### config.mk
export PLATFORM = asap7
export DESIGN_NAME = sdram_port_arbiter
export DESIGN_NICKNAME = d
export VERILOG_FILES = /design/src/rtl/sdram_port_arbiter.sv
export SDC_FILE = /design/constraint.sdc
export NUM_CORES = 1
export LEC_CHECK = 0
export BUFFER_PORTS_ARGS = -buffer_cell BUFx2_ASAP7_75t_R
export CORE_ASPECT_RATIO = 0.7
export CORE_UTILIZATION = 45
export CORNER = TC
export DETAILED_ROUTE_END_ITERATION = 12
export GPL_ROUTABILITY_DRIVEN = 1
export PLACE_DENSITY = 0.75
export RECOVER_POWER = 100
export SLEW_MARGIN = 10
export SYNTH_ARGS = -nofsm -noshare
export SYNTH_HDL_FRONTEND = slang
export SYNTH_SLANG_ARGS = --single-unit
### constraint.sdc
# times in ps, capacitances in fF
create_clock -name clk -period 650 [get_ports clk]
set_clock_uncertainty 10 [all_clocks]
set_input_delay 195 -clock clk [delete_from_list [all_inputs] [get_ports clk]]
set_output_delay 195 -clock clk [all_outputs]
set_load 5 [all_outputs]
### src/rtl/sdram_port_arbiter.sv
// sdram_port_arbiter: two masters (m0 loader, m1 CPU LSU) share one SDRAM
// command port. Round-robin at transaction granularity, one command in
// flight, and a watchdog that aborts a command the controller never finishes.
//
// Handshake: mN_req is a level held until mN_fin; we/addr/wdata are stable
// while req is high. mem_req is a level held until mem_fin. mem_fin and
// mN_fin are single-cycle pulses. mem_rdata is valid only with mem_fin.
// mN_rdata is valid with mN_fin and holds afterwards.
module sdram_port_arbiter #(
    parameter int ADDR_W  = 32,
    parameter int DATA_W  = 32,
    parameter int TIMEOUT = 1024,
    parameter int CNT_W   = 16
) (
    input  logic              clk,
    input  logic              reset,
    input  logic              m0_req,
    input  logic              m0_we,
    input  logic [ADDR_W-1:0] m0_addr,
    input  logic [DATA_W-1:0] m0_wdata,
    output logic              m0_fin,
    output logic              m0_err,
    output logic [DATA_W-1:0] m0_rdata,
    input  logic              m1_req,
    input  logic              m1_we,
    input  logic [ADDR_W-1:0] m1_addr,
    input  logic [DATA_W-1:0] m1_wdata,
    output logic              m1_fin,
    output logic              m1_err,
    output logic [DATA_W-1:0] m1_rdata,
    output logic              mem_req,
    output logic              mem_we,
    output logic [ADDR_W-1:0] mem_addr,
    output logic [DATA_W-1:0] mem_wdata,
    input  logic              mem_fin,
    input  logic [DATA_W-1:0] mem_rdata,
    output logic [1:0]        grant
);

    typedef enum logic [1:0] {
        ST_IDLE     = 2'd0,
        ST_WAIT_FIN = 2'd1,
        ST_DONE     = 2'd2
    } state_t;

    // Last tcnt value before the abort fires; unused when TIMEOUT is 0.
    localparam logic [CNT_W-1:0] TCNT_LAST = (TIMEOUT == 0) ? '0 : CNT_W'(TIMEOUT - 1);
    localparam logic [CNT_W-1:0] TCNT_MAX  = '1;

    state_t            state_q, state_d;
    logic              last_q, last_d;       // 1 = m1 owned the previous transaction
    logic [CNT_W-1:0]  tcnt_q, tcnt_d;
    logic              mem_req_q, mem_req_d;
    logic              mem_we_q, mem_we_d;
    logic [ADDR_W-1:0] mem_addr_q, mem_addr_d;
    logic [DATA_W-1:0] mem_wdata_q, mem_wdata_d;
    logic [1:0]        grant_q, grant_d;
    logic [1:0]        fin_q, fin_d;         // bit N -> mN_fin
    logic [1:0]        err_q, err_d;         // bit N -> mN_err
    logic [DATA_W-1:0] rdata0_q, rdata0_d;
    logic [DATA_W-1:0] rdata1_q, rdata1_d;
    logic              win1;

    // Next-state and datapath: arbitrate in IDLE, wait for completion or timeout, one-cycle DONE.
    always_comb begin
        state_d     = state_q;
        last_d      = last_q;
        tcnt_d      = tcnt_q;
        mem_req_d   = mem_req_q;
        mem_we_d    = mem_we_q;
        mem_addr_d  = mem_addr_q;
        mem_wdata_d = mem_wdata_q;
        grant_d     = grant_q;
        fin_d       = fin_q;
        err_d       = err_q;
        rdata0_d    = rdata0_q;
        rdata1_d    = rdata1_q;
        // m1 wins when it is the only requester, or on a tie when m0 went last.
        win1        = m1_req & (~m0_req | ~last_q);

        case (state_q)
            ST_IDLE: begin
                fin_d = 2'b00;
                err_d = 2'b00;
                if (m0_req || m1_req) begin
                    mem_we_d    = win1 ? m1_we    : m0_we;
                    mem_addr_d  = win1 ? m1_addr  : m0_addr;
                    mem_wdata_d = win1 ? m1_wdata : m0_wdata;
                    grant_d     = win1 ? 2'b10 : 2'b01;
                    last_d      = win1;
                    tcnt_d      = '0;
                    mem_req_d   = 1'b1;
                    state_d     = ST_WAIT_FIN;
                end
            end
            ST_WAIT_FIN: begin
                tcnt_d = (tcnt_q == TCNT_MAX) ? tcnt_q : tcnt_q + 1'b1;
                if (mem_fin) begin
                    // Completion beats a timeout landing on the same cycle.
                    mem_req_d = 1'b0;
                    fin_d     = grant_q;
                    err_d     = 2'b00;
                    if (!mem_we_q) begin
                        if (grant_q[0]) rdata0_d = mem_rdata;
                        if (grant_q[1]) rdata1_d = mem_rdata;
                    end
                    state_d = ST_DONE;
                end else if ((TIMEOUT != 0) && (tcnt_q == TCNT_LAST)) begin
                    mem_req_d = 1'b0;
                    fin_d     = grant_q;
                    err_d     = grant_q;
                    state_d   = ST_DONE;
                end
            end
            ST_DONE: begin
                fin_d   = 2'b00;
                err_d   = 2'b00;
                grant_d = 2'b00;
                state_d = ST_IDLE;
            end
            default: begin
                state_d = ST_IDLE;
            end
        endcase
    end

    // State register with synchronous reset; m0 wins the first tie after reset.
    always_ff @(posedge clk) begin
        if (reset) begin
            state_q     <= ST_IDLE;
            last_q      <= 1'b1;
            tcnt_q      <= '0;
            mem_req_q   <= 1'b0;
            mem_we_q    <= 1'b0;
            mem_addr_q  <= '0;
            mem_wdata_q <= '0;
            grant_q     <= 2'b00;
            fin_q       <= 2'b00;
            err_q       <= 2'b00;
            rdata0_q    <= '0;
            rdata1_q    <= '0;
        end else begin
            state_q     <= state_d;
            last_q      <= last_d;
            tcnt_q      <= tcnt_d;
            mem_req_q   <= mem_req_d;
            mem_we_q    <= mem_we_d;
            mem_addr_q  <= mem_addr_d;
            mem_wdata_q <= mem_wdata_d;
            grant_q     <= grant_d;
            fin_q       <= fin_d;
            err_q       <= err_d;
            rdata0_q    <= rdata0_d;
            rdata1_q    <= rdata1_d;
        end
    end

    assign mem_req   = mem_req_q;
    assign mem_we    = mem_we_q;
    assign mem_addr  = mem_addr_q;
    assign mem_wdata = mem_wdata_q;
    assign grant     = grant_q;
    assign m0_fin    = fin_q[0];
    assign m1_fin    = fin_q[1];
    assign m0_err    = err_q[0];
    assign m1_err    = err_q[1];
    assign m0_rdata  = rdata0_q;
    assign m1_rdata  = rdata1_q;

endmodule
==> results of run 1 <==
placed cells by master, fill, tap and decap left out, types with 2 or more instances in the layout:
cell                        n
AO32x1_ASAP7_75t_R          2
OR4x1_ASAP7_75t_R           2
NOR3x1_ASAP7_75t_R          2
OR2x2_ASAP7_75t_R           4
OA21x2_ASAP7_75t_R         14
AOI21x1_ASAP7_75t_R         7
BUFx6f_ASAP7_75t_R          2
OA211x2_ASAP7_75t_R        65
BUFx3_ASAP7_75t_R           3
AND3x1_ASAP7_75t_R          6
BUFx24_ASAP7_75t_R          2
AND5x1_ASAP7_75t_R          3
OAI21x1_ASAP7_75t_R         4
AO31x2_ASAP7_75t_R          2
BUFx10_ASAP7_75t_R         18
INVx6_ASAP7_75t_R           5
CKINVDCx6p67_ASAP7_75t_R    2
AOI211x1_ASAP7_75t_R        2
NOR2x1_ASAP7_75t_R         10
AND2x2_ASAP7_75t_R         70
NAND2x1_ASAP7_75t_R        69
AND4x1_ASAP7_75t_R          3
INVx8_ASAP7_75t_R           2
OR3x1_ASAP7_75t_R          19
AND4x2_ASAP7_75t_R          2
AO21x1_ASAP7_75t_R         13
INVx1_ASAP7_75t_R         154
DFFHQNx1_ASAP7_75t_R      155
AO222x2_ASAP7_75t_R        65
BUFx2_ASAP7_75t_R         304
Yosys cell counts (all sizes together), types with 4 or more instances:
cell | instances | area (sq um)
DFFHQN | 155 | 45.2
INV | 155 | 6.79
AND2 | 70 | 6.12
NAND2 | 70 | 6.18
AO222 | 65 | 11.4
OA211 | 65 | 7.58
BUF | 55 | 4.23
OR3 | 20 | 1.78
OA21 | 14 | 1.43
AO21 | 13 | 1.14
NOR2 | 10 | 0.875
AOI21 | 7 | 0.816
AND3 | 6 | 0.525
AND4 | 5 | 0.539
OR2 | 5 | 0.467
OAI21 | 4 | 0.467
routing by layer:
metal	GRT usage	part of all wire
M2	0.227	0.37
M5	0.0459	0.069
M4	0.0545	0.15
M6	0.00158	0.0013
M3	0.163	0.41
M7	0	0
area by class of cell:
cell class                      count  share of cell area
Clock buffer                       21              0.0369
Clock inverter                     11              0.0156
Inverter                          155              0.0539
Multi-Input combinational cell    372               0.333
Sequential cell                   155               0.359
Tap cell                           90              0.0208
Timing Repair Buffer              309               0.180
worst max-delay path by stage:
stage / endpoint / from / slack [ps]
5_1_grt: fin_q[1]$_SDFFE_PP0P_ / reset / 107
3_5_place_dp: tcnt_q[11]$_SDFFE_PP0P_ / reset / 156
3_3_place_gp: tcnt_q[11]$_SDFFE_PP0P_ / reset / 157
4_1_cts: grant[0] / grant[0]$_SDFFE_PP0P_ / 237
6_report: fin_q[1]$_SDFFE_PP0P_ / reset / 106
2_1_floorplan: tcnt_q[2]$_SDFFE_PP0P_ / reset / 246
cells by family (layout without fill, tap and decap cells):
family / Yosys count / in the layout / synth area share
DFF: 155 / 155 / 0.460
buffers and inverters: 210 / 496 / 0.112
and+or+nand+nor: 193 / 193 / 0.177
AOI/OAI and AO/OA: 179 / 179 / 0.251
sequential cells by signal (all words and copies together) (netlist names):
register	count
m1_rdata	32
mem_req	1
mem_addr	32
fin_q	2
m0_rdata	32
mem_wdata	32
last_q	1
mem_we	1
grant	2
tcnt_q	16
err_q	2
state_q	2
power by group through the flow:
stage          registers [W]  clock network (W)  logic (W)
2_1_floorplan       0.000326                  0   0.000119
3_3_place_gp        0.000328                  0   0.000157
3_5_place_dp        0.000328                  0   0.000157
4_1_cts             0.000318           0.000294   0.000158
5_1_grt             0.000318           0.000303   0.000164
6_report            0.000318           0.000292   0.000158
stage by stage:
stage,utilization,instances,total power [W]
floorplan,-,737,0.000445
global placement,0.558,1081,0.000485
detailed placement,0.558,1081,0.000485
CTS,0.589,1113,0.000770
global route,0.589,1113,0.000785
finish,0.589,1113,0.000768
==> results.rst, run 1 <==
.. list-table::
   :header-rows: 1

   * - Metric
     - Value
   * - Combinational share of power
     - 0.206
   * - Total wire length
     - 2.33 mm
   * - Clock buffer depth
     - 2
   * - Crit path max fanout
     - 89
   * - Peak Freq
     - 1840 MHz
   * - Status
     - complete, but fails checks
   * - Internal portion of total power
     - 0.000548 W
   * - Critical Path Stages
     - 4
   * - Area after DPL
     - 119 sq um
   * - Wire length of the first global-routing pass
     - 3.63 mm
   * - Total negative slack for setup checks
     - 0 ps
   * - Sequential group share of total power
     - 0.414
   * - Syn-to-layout area delta
     - 28.2%
   * - Clock-pin transition on the worst setup and hold timing paths
     - 17 ps
   * - Switching power as a share of total power
     - 0.286
   * - Synthesized instance count
     - 737
   * - Post-synth net total
     - 904
   * - Placeable Area
     - 214 sq um
   * - Number of max-slew violations in the final report
     - 52
   * - RSZ-0062 raised after global routing
     - no
   * - Startpoint of the worst register-to-register path
     - state_q[1]$_SDFFE_PP0P_
   * - Skew-Pair Late Insertion Delay
     - 89 ps
   * - Total via count after detailed routing
     - 7847
   * - Number of buffers added to fix hold violations after cts
     - 0
   * - Final antenna diode count
     - 0
   * - Critical-path cell with the highest stage delay
     - INVx1_ASAP7_75t_R
   * - Area of the multi-input gates
     - 42.0 sq um
   * - Register-to-register setup slack
     - 221 ps
   * - Worst path top cell family by delay
     - buffers and inverters
   * - DRT Pass-1 Iters
     - 4
   * - Filler Cell Count
     - 1146
   * - Failing checks
     - max-slew violations
   * - Min-Delay Startpoint
     - tcnt_q[7]$_SDFFE_PP0P_
   * - Data arrival, critical path
     - 601 ps
   * - Pin count of the biggest net entering global routing
     - 90
   * - Crit Path Class
     - in -> reg
   * - Routability congestion estimate
     - 0.575
   * - Die ar.
     - 282 sq um
   * - Endpoint, Worst Hold
     - tcnt_q[7]$_SDFFE_PP0P_
   * - Post-Layout Inst Area
     - 126 sq um
   * - Clock sink total
     - 155
   * - CTS root buf
     - BUFx4_ASAP7_75t_R
   * - Sw Pwr
     - 0.000219 W
   * - Worst-margin pin slew
     - 326 ps
   * - Share of layout cells above drive strength 1
     - 0.557
   * - M4 wire length
     - 348 um
   * - Dpl hpwl
     - 1.70 mm
   * - Effective utilization at floorplan
     - 0.459
   * - Endpoints failing setup
     - 0
   * - Post-layout net count
     - 1177
   * - Endpoint class of the critical path
     - register
   * - Max H-tree Level
     - 4
   * - Routed M3 length
     - 949 um
   * - Asr flop ratio synth
     - 0
   * - Dominant synthesized flop cell
     - DFFHQNx1_ASAP7_75t_R
   * - Die height
     - 14.4 um
   * - Wire per inst
     - 2.09 um
   * - Sequential standard cell area
     - 45.2 sq um
   * - Yosys synthesis warning count
     - 1
   * - Power Density
     - 6090 nW/um^2
   * - Io pins
     - 303
   * - Die width
     - 19.7 um
   * - Worst hold slack
     - 48.6 ps
   * - Synth Cell Area
     - 98.3 sq um
   * - Delay of the slowest critical-path stage
     - 137 ps
   * - Share of the clock period used by the worst path
     - 0.837
   * - Reported leakage power
     - 119 nW
   * - IR Drop Worst-Case VDD
     - 2530 uV
   * - Mean number of vias per cell
     - 7.05
   * - Floorplan row count
     - 45
   * - CTS tree
     - done
   * - FF-to-FF path depth
     - 6
   * - Distinct cells, synth
     - 34
   * - Number of storage elements in the synthesis netlist
     - 155
   * - Total clock buffers created by CTS
     - 17
   * - Buffering stage count on the worst path with inverters included
     - 3
   * - Number of gates resized after cts
     - 0
   * - Max-capacitance violation count
     - 0
   * - Average footprint of a synthesized cell
     - 0.133 sq um
   * - Slack of the critical path
     - 106 ps
   * - 1st-iter DRT viols
     - 246
   * - Sequential element share of the synthesized area
     - 0.460
   * - Antenna violation net count after detailed routing
     - 0
   * - Critical path cell sequence
     - BUFx2, INVx1, BUFx3, AO33x2
   * - Time the worst path needs with I/O delays and setup
     - 544 ps
   * - Worst Setup Slack post-DPL
     - 156 ps
   * - Number of buffers added on ports
     - 302
   * - Vias in the first global route
     - 7259
   * - Headroom to the max-slew limit
     - -0.0201
   * - Min-delay worst type
     - reg -> reg
   * - Number of setup buffers added after CTS
     - 0
   * - Overall track demand over capacity in global routing
     - 0.0989
   * - Hold violation count in the final report
     - 0
   * - Wire length the detailed router placed on M2
     - 865 um
   * - Endpoint of the worst register-to-register path
     - mem_addr[12]$_SDFFE_PP0P_
   * - Required time at the endpoint of the critical path
     - 707 ps
   * - Hold Crit Depth
     - 1
   * - Critical Path Source Type
     - input port
   * - Fraction of power consumed by the clock network
     - 0.380
   * - Detailed-route DRC error count
     - 0
   * - GR Overflow Total
     - 0
(Power assumes the default switching activity.)
==> inputs of run 2 (changes only) <==
==> constraint.sdc (replaced) <==
# times in ps, capacitances in fF
create_clock -name clk -period 570 [get_ports clk]
set_clock_uncertainty 10 [all_clocks]
set_input_delay 171 -clock clk [delete_from_list [all_inputs] [get_ports clk]]
set_output_delay 171 -clock clk [all_outputs]
set_load 5 [all_outputs]
==> results.rst, run 2 (synthesized netlist as in run 1, its figures left out) <==
.. list-table::
   :header-rows: 1

   * - Metric
     - Value
   * - Status
     - complete, but fails checks
   * - Failing checks
     - max-slew violations
   * - Required time at the endpoint of the critical path
     - 625 ps
   * - Share of the clock period used by the worst path
     - 0.886
   * - Total negative slack for setup checks
     - 0 ps
   * - Number of gates resized after cts
     - 0
   * - Placeable Area
     - 214 sq um
   * - 1st-iter DRT viols
     - 256
   * - Hold Crit Depth
     - 1
   * - Die ar.
     - 282 sq um
   * - Internal portion of total power
     - 0.000651 W
   * - FF-to-FF path depth
     - 5
   * - Pin count of the biggest net entering global routing
     - 128
   * - Clock-pin transition on the worst setup and hold timing paths
     - 18 ps
   * - Worst Setup Slack post-DPL
     - 135 ps
   * - Post-layout net count
     - 1176
   * - Time the worst path needs with I/O delays and setup
     - 505 ps
   * - Fraction of power consumed by the clock network
     - 0.394
   * - Sw Pwr
     - 0.000244 W
   * - Worst-margin pin slew
     - 544 ps
   * - Share of layout cells above drive strength 1
     - 0.556
   * - M4 wire length
     - 383 um
   * - Switching power as a share of total power
     - 0.273
   * - Total wire length
     - 2.39 mm
   * - Crit path max fanout
     - 127
   * - Number of buffers added to fix hold violations after cts
     - 0
   * - RSZ-0062 raised after global routing
     - no
   * - Worst path top cell family by delay
     - buffers and inverters
   * - Antenna violation net count after detailed routing
     - 0
   * - Detailed-route DRC error count
     - 0
   * - Max H-tree Level
     - 4
   * - Die width
     - 19.7 um
   * - Mean number of vias per cell
     - 6.97
   * - Peak Freq
     - 1980 MHz
   * - Slack of the critical path
     - 65.0 ps
   * - Die height
     - 14.4 um
   * - DRT Pass-1 Iters
     - 4
   * - IR Drop Worst-Case VDD
     - 2480 uV
   * - Clock sink total
     - 155
   * - Critical-path cell with the highest stage delay
     - BUFx2_ASAP7_75t_R
   * - Combinational share of power
     - 0.201
   * - Number of max-slew violations in the final report
     - 128
   * - Buffering stage count on the worst path with inverters included
     - 3
   * - GR Overflow Total
     - 0
   * - Data arrival, critical path
     - 560 ps
   * - Io pins
     - 303
   * - Skew-Pair Late Insertion Delay
     - 86 ps
   * - Wire length of the first global-routing pass
     - 3.66 mm
   * - Dpl hpwl
     - 1.74 mm
   * - Clock buffer depth
     - 2
   * - Wire per inst
     - 2.14 um
   * - CTS root buf
     - BUFx4_ASAP7_75t_R
   * - Most used cell along the critical path
     - BUFx2_ASAP7_75t_R
   * - Number of setup buffers added after CTS
     - 0
   * - Critical path cell sequence
     - BUFx2, INVx1, BUFx2, OA21x2
   * - Max-capacitance violation count
     - 0
   * - Headroom to the max-slew limit
     - -0.701
   * - Vias in the first global route
     - 7222
   * - Floorplan row count
     - 45
   * - Syn-to-layout area delta
     - 28.5%
   * - Top library cells by usage in the layout, fill and taps aside
     - 305 x BUFx2_ASAP7_75t_R, 155 x INVx1_ASAP7_75t_R, 155 x DFFHQNx1_ASAP7_75t_R
   * - Hold violation count in the final report
     - 0
   * - Endpoints failing setup
     - 0
   * - Final antenna diode count
     - 0
   * - Total clock buffers created by CTS
     - 17
   * - Filler Cell Count
     - 1122
   * - Sequential group share of total power
     - 0.405
   * - Routability congestion estimate
     - 0.571
   * - Total via count after detailed routing
     - 7754
   * - Min-delay worst type
     - reg -> reg
   * - Critical Path Source Type
     - input port
   * - Wire length the detailed router placed on M2
     - 841 um
   * - Power Density
     - 7100 nW/um^2
   * - Delay of the slowest critical-path stage
     - 114 ps
   * - Routed M3 length
     - 961 um
   * - CTS tree
     - done
   * - Critical Path Stages
     - 4
   * - Effective utilization at floorplan
     - 0.459
   * - Crit Path Class
     - in -> reg
   * - Overall track demand over capacity in global routing
     - 0.101
   * - Endpoint class of the critical path
     - register
   * - Reported leakage power
     - 120 nW
   * - Most frequent standard cell in the layout excluding fill and tap cells
     - BUFx2_ASAP7_75t_R
   * - Number of buffers added on ports
     - 302
==> run 2: cell count changes in the layout (fill, tap and decap cells not counted), sizes merged <==
cell	previous run	this run
BUF	330	331
INV	163	161
==> run 2: worst paths after layout <==
path                                    end                     from  slack (ps)
setup / recovery      grant[1]$_SDFFE_PP0P_                    reset          65
hold / removal       tcnt_q[7]$_SDFFE_PP0P_   tcnt_q[7]$_SDFFE_PP0P_          51
setup reg to reg  m1_rdata[30]$_SDFFE_PP0P_  state_q[0]$_SDFFE_PP0P_         133
hold reg to reg      tcnt_q[7]$_SDFFE_PP0P_   tcnt_q[7]$_SDFFE_PP0P_          51
==> run 2: power by group through the flow <==
| stage | clock network, W | registers, W | logic (W) |
|---|---|---|---|
| 6_report | 0.000353 | 0.000363 | 0.000180 |
| 3_3_place_gp | 0 | 0.000374 | 0.000179 |
| 4_1_cts | 0.000356 | 0.000363 | 0.000180 |
| 5_1_grt | 0.000366 | 0.000363 | 0.000187 |
| 2_1_floorplan | 0 | 0.000372 | 0.000135 |
| 3_5_place_dp | 0 | 0.000374 | 0.000180 |
==> run 2: per-stage QoR <==
step | cells | instance area, sq um | utilization | power (W) | hold WS (ps)
after global placement | 1080 | 120 | 0.559 | 0.000553 | 49.0
after detailed placement | 1080 | 120 | 0.559 | 0.000554 | 49.4
after floorplan | 737 | 98.3 | - | 0.000507 | 45.3
after CTS | 1112 | 127 | 0.592 | 0.000899 | 50.0
after global routing | 1112 | 126 | 0.590 | 0.000916 | 52.4
final | 1112 | 126 | 0.590 | 0.000896 | 50.7
==> run 2: layout make-up <==
cell class,count,area (sq um),share of cell area
clock inverter,9,1.57,0.0125
multi-input combinational,372,42.0,0.333
sequential,155,45.2,0.358
inverter,155,6.78,0.0537
timing repair buffer,308,22.7,0.180
clock buffer,23,5.44,0.0431
tap,90,2.62,0.0208
==> run 2: worst reg2reg max path, stage delays in order, from the launching register on <==
cell and delay, ps:
DFFHQNx1_ASAP7_75t_R 85, INVx1_ASAP7_75t_R 52, NAND2x1_ASAP7_75t_R 35, OR3x1_ASAP7_75t_R 24
BUFx2_ASAP7_75t_R 113, OA211x2_ASAP7_75t_R 103
==> run 2: layer usage <==
metal,part of all wire,track usage
M6,0.00042,0.000452
M5,0.083,0.0571
M2,0.35,0.221
M7,0,0
M4,0.16,0.0638
M3,0.40,0.164
==> inputs of run 3 (changes only) <==
--- a/config.mk
+++ b/config.mk
@@ -6,7 +6,7 @@
 export NUM_CORES = 1
 export LEC_CHECK = 0
 export BUFFER_PORTS_ARGS = -buffer_cell BUFx2_ASAP7_75t_R
-export CORE_ASPECT_RATIO = 0.7
+export CORE_ASPECT_RATIO = 0.9
 export CORE_UTILIZATION = 45
 export CORNER = TC
 export DETAILED_ROUTE_END_ITERATION = 12
==> results.rst, run 3 (synthesized netlist as in run 1, its figures left out) <==
.. list-table::
   :header-rows: 1

   * - Metric
     - Value
   * - RSZ-0062 raised after global routing
     - no
   * - Routability congestion estimate
     - 0.593
   * - Status
     - complete, no violations
   * - Buffering stage count on the worst path with inverters included
     - 3
   * - 1st-iter DRT viols
     - 230
   * - Dpl hpwl
     - 1.77 mm
   * - GR Overflow Total
     - 0
   * - Detailed-route DRC error count
     - 0
   * - Crit path max fanout
     - 113
   * - Critical Path Stages
     - 4
   * - Worst hold slack
     - 49.1 ps
   * - Number of setup buffers added after CTS
     - 0
   * - Number of buffers added on ports
     - 302
   * - Hold violation count in the final report
     - 0
   * - Vias in the first global route
     - 7335
   * - Antenna violation net count after detailed routing
     - 0
   * - Total negative slack for setup checks
     - 0 ps
   * - Time the worst path needs with I/O delays and setup
     - 429 ps
   * - Die height
     - 16.0 um
   * - Die width
     - 17.6 um
   * - Wire per inst
     - 2.11 um
   * - Floorplan row count
     - 51
   * - Required time at the endpoint of the critical path
     - 631 ps
   * - Most frequent standard cell in the layout excluding fill and tap cells
     - BUFx2_ASAP7_75t_R
   * - Wire length of the first global-routing pass
     - 3.69 mm
   * - Critical path cell sequence
     - BUFx2, INVx1, BUFx6f, OA211x2
   * - DRT Pass-1 Iters
     - 4
   * - Number of max-slew violations in the final report
     - 0
   * - Syn-to-layout area delta
     - 30.1%
   * - Worst path top cell family by delay
     - buffers and inverters
   * - Total wire length
     - 2.38 mm
   * - Worst-margin pin slew
     - 257 ps
   * - Register-to-register setup slack
     - 174 ps
   * - Skew-Pair Late Insertion Delay
     - 85 ps
   * - Die ar.
     - 282 sq um
   * - Min-delay worst type
     - reg -> reg
   * - Max H-tree Level
     - 4
   * - Io pins
     - 303
   * - Clock-pin transition on the worst setup and hold timing paths
     - 18 ps
   * - Top library cells by usage in the layout, fill and taps aside
     - 303 x BUFx2_ASAP7_75t_R, 155 x DFFHQNx1_ASAP7_75t_R, 154 x INVx1_ASAP7_75t_R
   * - Placeable Area
     - 213 sq um
   * - Reported leakage power
     - 119 nW
   * - Overall track demand over capacity in global routing
     - 0.101
   * - Clock sink total
     - 155
   * - Number of gates resized after cts
     - 0
   * - Post-layout net count
     - 1180
   * - Endpoints failing setup
     - 0
   * - Critical-path cell with the highest stage delay
     - OA211x2_ASAP7_75t_R
   * - Number of buffers added to fix hold violations after cts
     - 0
   * - Power Density
     - 6760 nW/um^2
   * - Startpoint of the worst register-to-register path
     - state_q[1]$_SDFFE_PP0P_
   * - Total clock buffers created by CTS
     - 17
   * - Endpoint class of the critical path
     - register
   * - Share of the clock period used by the worst path
     - 0.752
   * - IR Drop Worst-Case VDD
     - 2690 uV
   * - Effective utilization at floorplan
     - 0.460
   * - CTS tree
     - done
   * - Final antenna diode count
     - 0
   * - Delay of the slowest critical-path stage
     - 91 ps
   * - FF-to-FF path depth
     - 5
   * - Endpoint, Worst Hold
     - tcnt_q[7]$_SDFFE_PP0P_
   * - Pin count of the biggest net entering global routing
     - 114
   * - Hold Crit Depth
     - 1
   * - Crit Path Class
     - in -> reg
   * - Critical Path Source Type
     - input port
   * - Endpoint of the worst register-to-register path
     - mem_addr[26]$_SDFFE_PP0P_
   * - Total via count after detailed routing
     - 7712
   * - CTS root buf
     - BUFx4_ASAP7_75t_R
   * - Peak Freq
     - 2330 MHz
   * - Max-capacitance violation count
     - 0
   * - Mean number of vias per cell
     - 6.84
   * - Headroom to the max-slew limit
     - 0.198
   * - Share of layout cells above drive strength 1
     - 0.558
   * - Min-Delay Startpoint
     - tcnt_q[7]$_SDFFE_PP0P_
   * - Data arrival, critical path
     - 490 ps
   * - Clock buffer depth
     - 2
## run 3: cell types whose count changed in the layout (fill, tap and decap cells not counted), sizes merged
cell / delta
CKINVDC: +7
BUF: -1
INV: -2
## run 3: layout make-up
cell class,instances,area [sq um]
clock buffer,18,3.81
clock inverter,14,3.91
timing repair buffer,312,23.1
multi-input combinational,372,42.0
sequential,155,45.2
tap,102,2.97
fill,1122,85.6
inverter,155,6.79
## run 3: worst max-delay path by stage
stage                               start                       end  slack, ps
floorplan                           reset    tcnt_q[2]$_SDFFE_PP0P_        190
global placement                    reset   tcnt_q[11]$_SDFFE_PP0P_        121
detailed placement                  reset   tcnt_q[11]$_SDFFE_PP0P_        120
CTS                 grant[0]$_SDFFE_PP0P_                  grant[0]        176
global route                        reset  m0_rdata[3]$_SDFFE_PP0P_        127
finish                              reset  m0_rdata[3]$_SDFFE_PP0P_        141
## run 3: worst register-to-register path, stage delays in order, from the launching register on
cell	delay, ps
DFFHQNx1_ASAP7_75t_R	99
AND2x2_ASAP7_75t_R	51
NAND2x2_ASAP7_75t_R	16
BUFx2_ASAP7_75t_R	86
AO222x2_ASAP7_75t_R	100
AND2x2_ASAP7_75t_R	21
## run 3: routing by layer
metal | global-route usage | up-vias | wire, um
M7 | 0 | - | 0
M6 | 0 | 0 | 0
M5 | 0.0517 | 0 | 194
M4 | 0.0669 | 182 | 365
M3 | 0.172 | 562 | 991
M2 | 0.216 | 3898 | 827
M1 | - | 3070 | -
## run 3: power by group
part	total, W	switching, W	internal [W]
Sequential	0.000362	0.00000991	0.000352
Combinational	0.000179	0.0000942	0.0000851
Clock	0.000322	0.000161	0.000162
## run 3: stage by stage
step           worst slack, ps   util  std cells  cell area, sq um  power [W]
4_1_cts                    176  0.599       1128               128   0.000868
3_5_place_dp               120  0.563       1096               120   0.000554
6_report                   141  0.599       1128               128   0.000864
3_3_place_gp               121  0.563       1096               120   0.000553
2_1_floorplan              190      -        737              98.3   0.000507
5_1_grt                    127  0.599       1128               128   0.000884
